[src/rtl/jedro_1_lsu.sv]
// jedro_1 load-store unit: decodes LSU control codes, drives a req/gnt/rvalid
// data-memory port and returns extended load data for register writeback.
module jedro_1_lsu #(
    parameter int unsigned DATA_WIDTH     = 32,
    parameter int unsigned ADDR_WIDTH     = 32,
    parameter int unsigned REG_ADDR_WIDTH = 5
) (
    input  logic                      clk_i,
    input  logic                      rstn_i,
    input  logic                      ctrl_valid_i,
    input  logic [3:0]                ctrl_i,
    input  logic [ADDR_WIDTH-1:0]     addr_i,
    input  logic [DATA_WIDTH-1:0]     wdata_i,
    input  logic [REG_ADDR_WIDTH-1:0] regdest_i,
    output logic                      ready_o,
    output logic                      rf_we_o,
    output logic [REG_ADDR_WIDTH-1:0] rf_waddr_o,
    output logic [DATA_WIDTH-1:0]     rf_wdata_o,
    output logic                      misaligned_load_o,
    output logic                      misaligned_store_o,
    output logic                      illegal_o,
    output logic                      mem_req_o,
    output logic                      mem_we_o,
    output logic [ADDR_WIDTH-1:0]     mem_addr_o,
    output logic [3:0]                mem_be_o,
    output logic [DATA_WIDTH-1:0]     mem_wdata_o,
    input  logic                      mem_gnt_i,
    input  logic                      mem_rvalid_i,
    input  logic [DATA_WIDTH-1:0]     mem_rdata_i
);

    localparam int unsigned BE_WIDTH = 4;

    typedef enum logic [1:0] {
        IDLE        = 2'd0,
        REQ         = 2'd1,
        WAIT_RVALID = 2'd2
    } state_t;

    state_t                    state_q, state_d;
    logic [3:0]                ctrl_q, ctrl_d;
    logic [1:0]                offs_q, offs_d;
    logic [REG_ADDR_WIDTH-1:0] regdest_q, regdest_d;

    logic                      ready_d;
    logic                      rf_we_d;
    logic [REG_ADDR_WIDTH-1:0] rf_waddr_d;
    logic [DATA_WIDTH-1:0]     rf_wdata_d;
    logic                      misaligned_load_d;
    logic                      misaligned_store_d;
    logic                      illegal_d;
    logic                      mem_req_d;
    logic                      mem_we_d;
    logic [ADDR_WIDTH-1:0]     mem_addr_d;
    logic [BE_WIDTH-1:0]       mem_be_d;
    logic [DATA_WIDTH-1:0]     mem_wdata_d;

    logic                      legal;
    logic                      misaligned;
    logic [BE_WIDTH-1:0]       be_new;
    logic [DATA_WIDTH-1:0]     wdata_new;
    logic [DATA_WIDTH-1:0]     rdata_shift;
    logic [DATA_WIDTH-1:0]     load_data;

    // Decode the incoming command: legality, alignment, lanes and store data
    always_comb begin
        legal      = 1'b0;
        misaligned = 1'b0;
        be_new     = '0;
        wdata_new  = '0;
        case (ctrl_i)
            4'b0000, 4'b0001, 4'b0010, 4'b0100, 4'b0101,
            4'b1000, 4'b1001, 4'b1010: legal = 1'b1;
            default:                   legal = 1'b0;
        endcase
        case (ctrl_i[1:0])
            2'b00: begin
                be_new    = BE_WIDTH'(4'b0001 << addr_i[1:0]);
                wdata_new = DATA_WIDTH'({4{wdata_i[7:0]}});
            end
            2'b01: begin
                misaligned = addr_i[0];
                be_new     = BE_WIDTH'(4'b0011 << addr_i[1:0]);
                wdata_new  = DATA_WIDTH'({2{wdata_i[15:0]}});
            end
            default: begin
                misaligned = (addr_i[1:0] != 2'b00);
                be_new     = 4'b1111;
                wdata_new  = wdata_i;
            end
        endcase
    end

    // Extract and extend the addressed byte/half/word from read data
    always_comb begin
        rdata_shift = mem_rdata_i >> {offs_q, 3'b000};
        case (ctrl_q[1:0])
            2'b00: begin
                if (ctrl_q[2]) begin
                    load_data = {{(DATA_WIDTH-8){1'b0}}, rdata_shift[7:0]};
                end else begin
                    load_data = {{(DATA_WIDTH-8){rdata_shift[7]}}, rdata_shift[7:0]};
                end
            end
            2'b01: begin
                if (ctrl_q[2]) begin
                    load_data = {{(DATA_WIDTH-16){1'b0}}, rdata_shift[15:0]};
                end else begin
                    load_data = {{(DATA_WIDTH-16){rdata_shift[15]}}, rdata_shift[15:0]};
                end
            end
            default: load_data = rdata_shift;
        endcase
    end

    // Next-state and next-output logic
    always_comb begin
        state_d            = state_q;
        ctrl_d             = ctrl_q;
        offs_d             = offs_q;
        regdest_d          = regdest_q;
        rf_we_d            = 1'b0;
        rf_waddr_d         = rf_waddr_o;
        rf_wdata_d         = rf_wdata_o;
        misaligned_load_d  = 1'b0;
        misaligned_store_d = 1'b0;
        illegal_d          = 1'b0;
        mem_req_d          = mem_req_o;
        mem_we_d           = mem_we_o;
        mem_addr_d         = mem_addr_o;
        mem_be_d           = mem_be_o;
        mem_wdata_d        = mem_wdata_o;

        case (state_q)
            IDLE: begin
                if (ctrl_valid_i) begin
                    if (!legal) begin
                        illegal_d = 1'b1;
                    end else if (misaligned) begin
                        misaligned_store_d = ctrl_i[3];
                        misaligned_load_d  = ~ctrl_i[3];
                    end else begin
                        state_d     = REQ;
                        ctrl_d      = ctrl_i;
                        offs_d      = addr_i[1:0];
                        regdest_d   = regdest_i;
                        mem_req_d   = 1'b1;
                        mem_we_d    = ctrl_i[3];
                        mem_addr_d  = {addr_i[ADDR_WIDTH-1:2], 2'b00};
                        mem_be_d    = be_new;
                        mem_wdata_d = ctrl_i[3] ? wdata_new : '0;
                    end
                end
            end
            REQ: begin
                if (mem_gnt_i) begin
                    state_d     = WAIT_RVALID;
                    mem_req_d   = 1'b0;
                    mem_we_d    = 1'b0;
                    mem_addr_d  = '0;
                    mem_be_d    = '0;
                    mem_wdata_d = '0;
                end
            end
            WAIT_RVALID: begin
                if (mem_rvalid_i) begin
                    state_d = IDLE;
                    if (!ctrl_q[3]) begin
                        rf_we_d    = 1'b1;
                        rf_waddr_d = regdest_q;
                        rf_wdata_d = load_data;
                    end
                end
            end
            default: state_d = IDLE;
        endcase

        ready_d = (state_d == IDLE);
    end

    // State, latched command and registered outputs
    always_ff @(posedge clk_i or negedge rstn_i) begin
        if (!rstn_i) begin
            state_q            <= IDLE;
            ctrl_q             <= '0;
            offs_q             <= '0;
            regdest_q          <= '0;
            ready_o            <= 1'b1;
            rf_we_o            <= 1'b0;
            rf_waddr_o         <= '0;
            rf_wdata_o         <= '0;
            misaligned_load_o  <= 1'b0;
            misaligned_store_o <= 1'b0;
            illegal_o          <= 1'b0;
            mem_req_o          <= 1'b0;
            mem_we_o           <= 1'b0;
            mem_addr_o         <= '0;
            mem_be_o           <= '0;
            mem_wdata_o        <= '0;
        end else begin
            state_q            <= state_d;
            ctrl_q             <= ctrl_d;
            offs_q             <= offs_d;
            regdest_q          <= regdest_d;
            ready_o            <= ready_d;
            rf_we_o            <= rf_we_d;
            rf_waddr_o         <= rf_waddr_d;
            rf_wdata_o         <= rf_wdata_d;
            misaligned_load_o  <= misaligned_load_d;
            misaligned_store_o <= misaligned_store_d;
            illegal_o          <= illegal_d;
            mem_req_o          <= mem_req_d;
            mem_we_o           <= mem_we_d;
            mem_addr_o         <= mem_addr_d;
            mem_be_o           <= mem_be_d;
            mem_wdata_o        <= mem_wdata_d;
        end
    end

endmodule

[config.mk]
export PLATFORM = asap7
export DESIGN_NAME = jedro_1_lsu
export DESIGN_NICKNAME = d
export VERILOG_FILES = /design/src/rtl/jedro_1_lsu.sv
export SDC_FILE = /design/constraint.sdc
export NUM_CORES = 1
export LEC_CHECK = 0
export BUFFER_PORTS_ARGS = -buffer_cell BUFx2_ASAP7_75t_R
export CAP_MARGIN = 20
export CORE_ASPECT_RATIO = 0.5
export CORE_UTILIZATION = 30
export CORNER = TC
export CTS_CLUSTER_SIZE = 14
export DETAILED_ROUTE_END_ITERATION = 7
export GPL_ROUTABILITY_DRIVEN = 0
export PLACE_DENSITY = 0.58
export SYNTH_ARGS = -nofsm -noshare
export SYNTH_HDL_FRONTEND = slang
export SYNTH_SLANG_ARGS = --single-unit
[constraint.sdc]
# times in ps, capacitances in fF
create_clock -name clk_i -period 490 [get_ports clk_i]
set_input_delay 73.5 -clock clk_i [delete_from_list [all_inputs] [get_ports clk_i]]
set_output_delay 73.5 -clock clk_i [all_outputs]
set_load 2 [all_outputs]
# Yosys cells after proc, flatten, opt, wreduce, memory -nomap -nowiden
# Memory sizes are Yosys's and may differ from the RTL's.
# Cells that the tools add are included.
# W data, S select, Z words.
dict set report word_totals {
  regBits 125
  rom_bits 16
  input_bits 110
  output_inout_bits 112
  elab_cells 90
  mem_count 1
}
# memory depth width read_ports rd_ports_with_merged_regs wr line
set mem_list {}
lappend mem_list {{(name not given)} 16 1 1 0 0 71} ;# case (ctrl_i)
dict set report op_classes {
  n_eq_ne 8
  n_shift 3
  n_mux 50
  bitwise_logic 3
  n_reduce_logical 9
}
# op count
set op_table {}
lappend op_table {{$mux W32} 10}
lappend op_table {{$pmux W32 S2} 4}
lappend op_table {{$shr A32 B5 Y32} 1}
lappend op_table {{$mux W1} 21}
lappend op_table {{$mux W4} 4}
lappend op_table {{$pmux W4 S2} 2}
lappend op_table {{$mux W2} 5}
lappend op_table {{$logic_not A2 Y1} 4}
lappend op_table {{$ne A2 B2 Y1 const B} 4}
lappend op_table {{$eq A2 B1 Y1 const B} 3}
lappend op_table {{$pmux W1 S2} 3}
lappend op_table {{$pmux W2 S3} 1}
lappend op_table {{$reduce_and A5 Y1} 1}
lappend op_table {{$reduce_and A4 Y1} 1}
lappend op_table {{$reduce_bool A2 Y1} 2}
lappend op_table {{$shl A1 B2 Y4 const A} 1}
lappend op_table {{$shl A2 B2 Y4 const A} 1}
lappend op_table {{$not A1 Y1} 3}
lappend op_table {{$reduce_and A3 Y1} 1}
lappend op_table {{$eq A2 B2 Y1 const B} 1}

# Depth between registers and ports, before layout
# Gate-level depths: netlist (run 1).
dict set report depth {
  word_depth 7
  mapped_depth 8
  ltp_nobuf 6
}

# Worst setup path before layout (run 1)
# Ideal clock, no wire load.
dict set report synth_timing {
  path_type {input port to flip-flop}
  from {input port mem_rvalid_i}
  to {register rf_wdata_o[16]}
  arrival_time_ps 250.5
  required_time_ps 469.4
  path_slack_ps 218.9
  stages 8
  path_buffers 2
  cell_sequence {INVx1 > OR4x1 > BUFx6f > INVx4 > AND3x1 > AND3x4 > BUFx6f > AO221x2}
}
dict set report synth_via {
  elab_chain_cells 1
}
# item line
set synth_rtl {}
lappend synth_rtl {{start: declaration} 28} ;# input logic mem_rvalid_i,
lappend synth_rtl {{$reduce_and A3 Y1 (no line)} --}
lappend synth_rtl {{end signal: assignment} 208} ;# rf_wdata_o <= rf_wdata_d;
lappend synth_rtl {{end: declaration} 18} ;# output logic [DATA_WIDTH-1:0] rf_wdata_o,
# No other way between the ends.
# A chain may end at the register's enable or synchronous reset.

# Worst setup path after layout (run 1)
dict set report layout_timing {
  from {register offs_q[0]}
  to {register rf_wdata_o[8]}
}
dict set report layout_via {
  elab_chain_cells 3
  elab_cells_between_ends 4
}
# item line
set layout_rtl {}
lappend layout_rtl {{start: declaration} 42} ;# logic [1:0] offs_q, offs_d;
lappend layout_rtl {{start signal: assignment} 203} ;# offs_q <= offs_d;
lappend layout_rtl {{$shr A32 B5 Y32 (*)} 96} ;# rdata_shift = mem_rdata_i >> {offs_q, 3'b000};
lappend layout_rtl {{$mux W32 (on tied branches)} {106, 99}}
lappend layout_rtl {{$pmux W32 S2 (*)} 97} ;# case (ctrl_q[1:0])
# Mark *: on every way between the ends. The rest lies on a longest branch, timed or not.

==> summary.md, run 1 <==
| Metric | Value |
|---|---|
| Worst hold-check path type | in -> reg |
| Core outline area | 301 µm² |
| Category of the critical setup timing path | reg -> reg |
| CTS Hold Bufs | 0 |
| Relative slew margins | 0.317 |
| Number of clock sinks | 123 |
| Shortest period the worst path allows | 355 ps |
| Hold Vio Cnt, Final | 0 |
| Total number of placement rows | 45 |
| Post-route worst hold slack | 8.34 ps |
| Pin count of the biggest net entering global routing | 70 |
| Nature of the critical path endpoint | flip-flop |
| Synthesis-stage register bit count | 123 |
| Share of the synthesized netlist area taken by xor and xnor gates | 0 |
| Via count | 7,556 |
| Cell type with the highest occurrence count on the critical path | AOI21x1_ASAP7_75t_R |
| Overall die width | 26.8 µm |
| Outcome | completed |
| Number of setup violations in the final report | 0 |
| Filler instances | 1,572 |
| Cell-by-cell listing of the critical path | BUFx3, INVx1, AOI21x1, AOI21x1, AOI21x1, AOI22x1 |
| Adder and majority gate portion of the synthesized area | 0 |
| DP Cell Count | 1,050 |
| Maximum buffer depth of the clock tree | 2 |
| DRT Wirelength | 2620 µm |
| Routed length per placed instance | 2.42 µm |
| Worst Path Arrival | 406 ps |
| Post-CTS setup repair buffer count | 0 |
| Drt pass-1 iters | 4 |
| Data required time at the worst endpoint | 541 ps |
| Number of levels the H-tree was split into | 4 |
| Number of unique standard cell types used by synthesis | 32 |
| Growth of design area from synthesis to finish | 30.1% |
| Clk Tree Root Cell | BUFx8_ASAP7_75t_R |
| Maximum ir drop on the vdd rail | 3.21 mV |
| TritonCTS clock tree | done |
| Simple-Gate Fraction of Synth Area | 0.142 |
| Clock tree skew after final layout | 6.77 ps |
| Cells after Synth | 656 |
| Total overflow reported by the global router | 0 |
| Fraction of power consumed by combinational cells | 0.360 |
| Wire length of the first global-routing pass | 3930 µm |
| IO Count | 222 |
| Number of buffers and inverters on the critical path | 2 |
| Power Internal | 0.940 mW |
| Post-route fraction of the period consumed by the critical path | 0.724 |
| Setup slack of the critical path after layout | 135 ps |
| Worst Setup Start Kind | flip-flop |
| Clock transition at the register clock pins on the worst setup and hold paths after CTS | 12 ps |
| Delay contributed by the slowest stage of the critical path | 88 ps |
| M2 Routed Length | 912 µm |
| Count of max-cap constraint violations | 0 |
| Port Buf Inserts | 219 |
| Seq/Total Area, Yosys | 0.503 |
| Detailed router's first-iteration violation count | 175 |
| Pins Over Slew Limit | 0 |
| Combinational family with the most area after synthesis | compound AO/OA/AOI/OAI gates |
| Power density over the cells | 11,400 nW/µm² |
| Switch Pwr | 0.437 mW |
| Synthesized-area fraction occupied by ao, oa, aoi and oai cells | 0.243 |
| Worst-Margin Slew | 219 ps |
| Proportion of power drawn by the clock network | 0.330 |
| Floorplan die area | 387 µm² |
| Total negative setup slack | 0 ps |
| Number of vias per cell after detailed routing | 6.99 |
| Clock network latency to the later pin of the worst-skew pair | 79 ps |
| Share of final-layout standard cells stronger than drive strength 1 | 0.406 |
| Setup repair after global routing missed its margin | no |
| Final non-filler cell total | 1,081 |
| Top cell family by delay on the critical path | compound AO/OA/AOI/OAI gates |
| Maximum fanout along the worst path | 29 |
| Area of the mapped netlist | 92.6 µm² |
| Maximum clock rate | 2.82 GHz |
| Routed length on M4 | 201 µm |
| Dpl hpwl | 1900 µm |
| Number of cells upsized or downsized after cts | 0 |
| Number of antenna repair diodes | 0 |
| Portion of total power attributed to sequential cells | 0.310 |
| Total of warnings raised by yosys | 1 |
| Number of remaining DRC errors | 0 |
| Height of the chip | 14.4 µm |
| Pleak | 86.6 nW |
| Master of the slowest instance on the critical path | INVx1_ASAP7_75t_R |
| Starting Density | 0.308 |
| Total GRT Usage | 0.0820 |
| Number of global-route vias before repair | 7,309 |
| Post-Place Setup Slack | 132 ps |
| Wire length on M3 | 1260 µm |
| Average instance area after synthesis | 0.141 µm² |
| Switching part of the total | 0.317 |
| Remaining antenna violation count after routing | 0 |
| Number of nets in the layout | 1,089 |
| Clock buffer count from CTS | 17 |
==> final timing paths <==
check                                from         endpoint  slack, ps  cells after the start
min in group asynchronous          rstn_i  mem_wdata_o[31]         21                      1
max                             offs_q[0]    rf_wdata_o[8]        135                      6
max reg2reg                     offs_q[0]    rf_wdata_o[8]        135                      6
max in group asynchronous          rstn_i    rf_wdata_o[8]        330                      2
min                             mem_gnt_i       state_q[0]          8                      2
min reg2reg                rf_wdata_o[10]   rf_wdata_o[10]         58                      1
==> cell families after synthesis <==
group	Yosys count
AOI/OAI and AO/OA	210
buffers and inverters	173
DFF	123
other	2
and+or+nand+nor	148
==> synth_stat cells <==
cell / n / area, µm²
NAND2x1_ASAP7_75t_R: 18 / 1.57
OR3x1_ASAP7_75t_R: 3 / 0.262
AND3x1_ASAP7_75t_R: 39 / 3.41
AO22x1_ASAP7_75t_R: 9 / 1.18
OA21x2_ASAP7_75t_R: 14 / 1.43
BUFx12f_ASAP7_75t_R: 3 / 0.787
BUFx2_ASAP7_75t_R: 34 / 2.48
AO21x2_ASAP7_75t_R: 32 / 3.27
AND3x4_ASAP7_75t_R: 1 / 0.204
AO32x1_ASAP7_75t_R: 32 / 3.73
TIELOx1_ASAP7_75t_R: 1 / 0.0437
OAI21x1_ASAP7_75t_R: 2 / 0.233
AO21x1_ASAP7_75t_R: 81 / 7.09
OR4x1_ASAP7_75t_R: 1 / 0.102
OA211x2_ASAP7_75t_R: 9 / 1.05
BUFx4f_ASAP7_75t_R: 3 / 0.350
INVx2_ASAP7_75t_R: 2 / 0.117
AND4x1_ASAP7_75t_R: 3 / 0.306
INVx4_ASAP7_75t_R: 1 / 0.0875
INVx1_ASAP7_75t_R: 121 / 5.29
DFFASRHQNx1_ASAP7_75t_R: 123 / 46.6
TIEHIx1_ASAP7_75t_R: 1 / 0.0437
NOR2x1_ASAP7_75t_R: 12 / 1.05
OR2x2_ASAP7_75t_R: 9 / 0.787
AOI21x1_ASAP7_75t_R: 4 / 0.467
AND2x2_ASAP7_75t_R: 62 / 5.42
BUFx6f_ASAP7_75t_R: 6 / 0.875
AO221x2_ASAP7_75t_R: 10 / 1.60
AO221x1_ASAP7_75t_R: 7 / 1.02
BUFx3_ASAP7_75t_R: 3 / 0.262
AO33x2_ASAP7_75t_R: 1 / 0.146
AOI22x1_ASAP7_75t_R: 9 / 1.31
==> worst register-to-register path, stage delays in order (launching register included) <==
cell and delay [ps]:
DFFASRHQNx1_ASAP7_75t_R 54, BUFx3_ASAP7_75t_R 41, INVx1_ASAP7_75t_R 89, AOI21x1_ASAP7_75t_R 50, AOI21x1_ASAP7_75t_R 26, AOI21x1_ASAP7_75t_R 41
AOI22x1_ASAP7_75t_R 27
==> power by group through the flow <==
| stage | clock network (mW) | logic [mW] | registers [mW] |
|---|---|---|---|
| floorplan | 0 | 0.351 | 0.426 |
| detailed placement | 0 | 0.499 | 0.431 |
| global route | 0.471 | 0.522 | 0.431 |
| CTS | 0.459 | 0.502 | 0.427 |
| global placement | 0 | 0.496 | 0.431 |
| finish | 0.454 | 0.496 | 0.427 |
==> layout make-up <==
| cell class | instances | area (µm²) | area share |
|---|---|---|---|
| tie | 125 | 5.47 | 0.0454 |
| timing repair buffer | 230 | 17.1 | 0.142 |
| multi-input combinational | 358 | 35.6 | 0.296 |
| clock inverter | 2 | 0.160 | 0.00133 |
| tap | 90 | 2.62 | 0.0218 |
| inverter | 124 | 5.50 | 0.0456 |
| sequential | 123 | 46.6 | 0.387 |
| clock buffer | 29 | 7.38 | 0.0612 |
==> flip-flops by register name, indices dropped and copies added (netlist names), 2 cells and up <==
| register | flops |
|---|---|
| mem_wdata_o | 32 |
| rf_wdata_o | 32 |
| mem_addr_o | 30 |
| regdest_q | 5 |
| rf_waddr_o | 5 |
| ctrl_q | 4 |
| mem_be_o | 4 |
| offs_q | 2 |
| state_q | 2 |
==> layout by cell type (no fill, tap or decap), drive strengths merged <==
master / Yosys / layout
AO22: 9 / 9
AOI21: 4 / 4
BUF: 49 / 259
AO33: 1 / 1
DFFASRHQN: 123 / 123
OR3: 3 / 3
NAND2: 18 / 18
AO21: 113 / 113
AOI22: 9 / 9
AND2: 62 / 62
AO221: 17 / 17
OAI21: 2 / 2
AND3: 40 / 40
OR4: 1 / 1
AO32: 32 / 32
OR2: 9 / 9
TIEHI: 1 / 123
NOR2: 12 / 12
OA211: 9 / 9
OA21: 14 / 14
INV: 124 / 126
AND4: 3 / 3
TIELO: 1 / 2
==> per-stage QoR <==
step | power (mW) | utilization | instance area [µm²]
floorplan | 0.777 | - | 98.0
global placement | 0.927 | 0.375 | 113
detailed placement | 0.931 | 0.375 | 113
CTS | 1.39 | 0.400 | 120
global route | 1.42 | 0.400 | 120
finish | 1.38 | 0.400 | 120
==> routing by layer <==
metal  global-route usage  share of wire
M2                  0.161           0.35
M3                  0.163           0.48
M4                 0.0304          0.077
M5                 0.0491          0.093
M6                      0              0
M7                      0              0
Note: power is estimated with default switching activity, not from simulation.
==> run 2: changes to the inputs <==
==> constraint.sdc (replaced) <==
# times in ps, capacitances in fF
create_clock -name clk_i -period 370 [get_ports clk_i]
set_input_delay 55.5 -clock clk_i [delete_from_list [all_inputs] [get_ports clk_i]]
set_output_delay 55.5 -clock clk_i [all_outputs]
set_load 2 [all_outputs]
==> run 2 against run 1 <==
  * Sequential share of layout area is 0.91 points lower
  * Count of clock-buffer cells in the layout is 1 lower
  * Clock skew is 1.2 ps lower
  * Non-clock buffer count is 40 higher
  * Global-route usage is 0.14 points lower
  * Critical path depth stayed put
  * Worst hold slack worse by 3.6 ps
  * Largest cell class unchanged
==> summary.md, run 2 (same netlist as run 1, synthesis figures left out) <==
| Metric | Value |
|---|---|
| Overall die width | 26.8 µm |
| Worst Setup Start Kind | flip-flop |
| Filler instances | 1,506 |
| Fraction of power consumed by combinational cells | 0.369 |
| Clock network latency to the later pin of the worst-skew pair | 77 ps |
| Maximum fanout along the worst path | 29 |
| Data required time at the worst endpoint | 439 ps |
| Clk Tree Root Cell | BUFx8_ASAP7_75t_R |
| Top cell family by delay on the critical path | simple AND/OR/NAND/NOR gates |
| Worst-Margin Slew | 154 ps |
| Maximum clock rate | 3.32 GHz |
| Number of antenna repair diodes | 0 |
| Detailed router's first-iteration violation count | 240 |
| Portion of total power attributed to sequential cells | 0.313 |
| Dpl hpwl | 1910 µm |
| Setup repair after global routing missed its margin | no |
| Count of max-cap constraint violations | 0 |
| TritonCTS clock tree | done |
| Remaining antenna violation count after routing | 0 |
| M2 Routed Length | 883 µm |
| Share of final-layout standard cells stronger than drive strength 1 | 0.429 |
| Wire length of the first global-routing pass | 3900 µm |
| Post-Layout Inst Area | 123 µm² |
| Wire length on M3 | 1270 µm |
| Proportion of power drawn by the clock network | 0.317 |
| Switch Pwr | 0.579 mW |
| Total placed instance area | 113 µm² |
| Height of the chip | 14.4 µm |
| Delay contributed by the slowest stage of the critical path | 72 ps |
| Routed length per placed instance | 2.32 µm |
| Relative slew margins | 0.517 |
| Post-route fraction of the period consumed by the critical path | 0.814 |
| Clock buffer count from CTS | 17 |
| Worst hold-check path type | in -> reg |
| Power Internal | 1.23 mW |
| Number of global-route vias before repair | 7,181 |
| Cell-by-cell listing of the critical path | AND3x1, INVx1, OR3x1, BUFx3, AND3x1, AO21x2 |
| Power density over the cells | 14,600 nW/µm² |
| Category of the critical setup timing path | reg -> reg |
| Total overflow reported by the global router | 0 |
| Number of nets in the layout | 1,129 |
| Number of setup violations in the final report | 0 |
| IO Count | 222 |
| Cell type with the highest occurrence count on the critical path | AND3x1_ASAP7_75t_R |
| Master of the slowest instance on the critical path | DFFASRHQNx1_ASAP7_75t_R |
| DRT Wirelength | 2600 µm |
| Port Buf Inserts | 219 |
| Clock tree skew after final layout | 5.58 ps |
| Commonest non-fill, non-tap cells in the layout | BUFx2_ASAP7_75t_R (259), DFFASRHQNx1_ASAP7_75t_R (123), TIEHIx1_ASAP7_75t_R (123) |
| Number of remaining DRC errors | 0 |
| Total GRT Usage | 0.0806 |
| Total number of placement rows | 45 |
| Drt pass-1 iters | 5 |
| Number of levels the H-tree was split into | 4 |
| Outcome | completed |
| Biggest regs | mem_wdata_o (32), rf_wdata_o (32), mem_addr_o (30) |
| Maximum buffer depth of the clock tree | 2 |
| Clock transition at the register clock pins on the worst setup and hold paths after CTS | 11 ps |
| Hold Vio Cnt, Final | 0 |
| Most common cell after layout, fill and taps aside | BUFx2_ASAP7_75t_R |
| Number of buffers and inverters on the critical path | 2 |
| Core outline area | 301 µm² |
| Total negative setup slack | 0 ps |
| Pin count of the biggest net entering global routing | 70 |
| Pins Over Slew Limit | 0 |
| Starting Density | 0.308 |
| Routed length on M4 | 231 µm |
| Nature of the critical path endpoint | flip-flop |
| Pleak | 89.5 nW |
| Number of clock sinks | 123 |
| Maximum ir drop on the vdd rail | 4.92 mV |
| Growth of design area from synthesis to finish | 33.2% |
| Via count | 7,782 |
| Shortest period the worst path allows | 301 ps |
| Worst Path Arrival | 370 ps |
| Number of vias per cell after detailed routing | 6.94 |
| Floorplan die area | 387 µm² |
| Switching part of the total | 0.321 |
-- run 2: changes by cell type in the layout (fill, tap and decap cells not counted) --
cell | before | now
BUFx2_ASAP7_75t_R | 220 | 259
INVx4_ASAP7_75t_R | 2 | 1
BUFx10_ASAP7_75t_R | 6 | 4
INVx3_ASAP7_75t_R | 1 | 4
BUFx3_ASAP7_75t_R | 10 | 9
BUFx6f_ASAP7_75t_R | 2 | 5
-- run 2: layer usage --
layer	vias to the layer above	track usage
M7	-	0
M6	0	0
M5	4	0.0449
M4	225	0.0320
M3	553	0.160
M2	4206	0.160
M1	2794	-
-- run 2: cell type report --
class | instances | area [µm²] | area share
clock inverter | 4 | 0.292 | 0.00236
tap | 90 | 2.62 | 0.0213
tie | 125 | 5.47 | 0.0443
multi-input combinational | 358 | 35.6 | 0.289
inverter | 124 | 5.50 | 0.0446
sequential | 123 | 46.6 | 0.378
clock buffer | 28 | 6.91 | 0.0560
timing repair buffer | 270 | 20.3 | 0.165
-- run 2: power by group through the flow --
stage          Combinational [mW]  Sequential (mW)  Clock, mW
2_1_floorplan               0.465            0.564          0
3_3_place_gp                0.661            0.572          0
3_5_place_dp                0.664            0.572          0
4_1_cts                     0.670            0.566      0.579
5_1_grt                     0.702            0.572      0.594
6_report                    0.667            0.565      0.573
-- run 2: worst paths after layout --
path                               start            endpoint  slack, ps  cells after the start
min in group asynchronous         rstn_i     mem_wdata_o[23]          8                      2
max reg2reg                   state_q[1]      mem_addr_o[22]         69                      6
min reg2reg                rf_wdata_o[9]       rf_wdata_o[9]         58                      1
min                            ctrl_i[3]  misaligned_store_o          5                      2
max in group asynchronous         rstn_i      rf_wdata_o[21]        243                      3
max                           state_q[1]      mem_addr_o[22]         69                      6
-- run 2: metrics by stage --
| stage | hold slack, ps | cells | util | worst slack, ps | power [mW] |
|---|---|---|---|---|---|
| 3_5_place_dp | 57.8 | 1053 | 0.377 | 69.2 | 1.24 |
| 3_3_place_gp | 57.9 | 1053 | 0.377 | 74.3 | 1.23 |
| 4_1_cts | 0.0336 | 1105 | 0.406 | 73.8 | 1.81 |
| 6_report | 4.71 | 1122 | 0.410 | 68.7 | 1.81 |
| 5_1_grt | 0.215 | 1122 | 0.410 | 59.5 | 1.87 |
| 2_1_floorplan | 28.8 | 779 | - | 102 | 1.03 |
-- run 2: timing repair --
item	CTS	global route
resized for setup	0	0
hold endpoints to repair	29	17
hold buffers	20	17
setup buffers	0	0
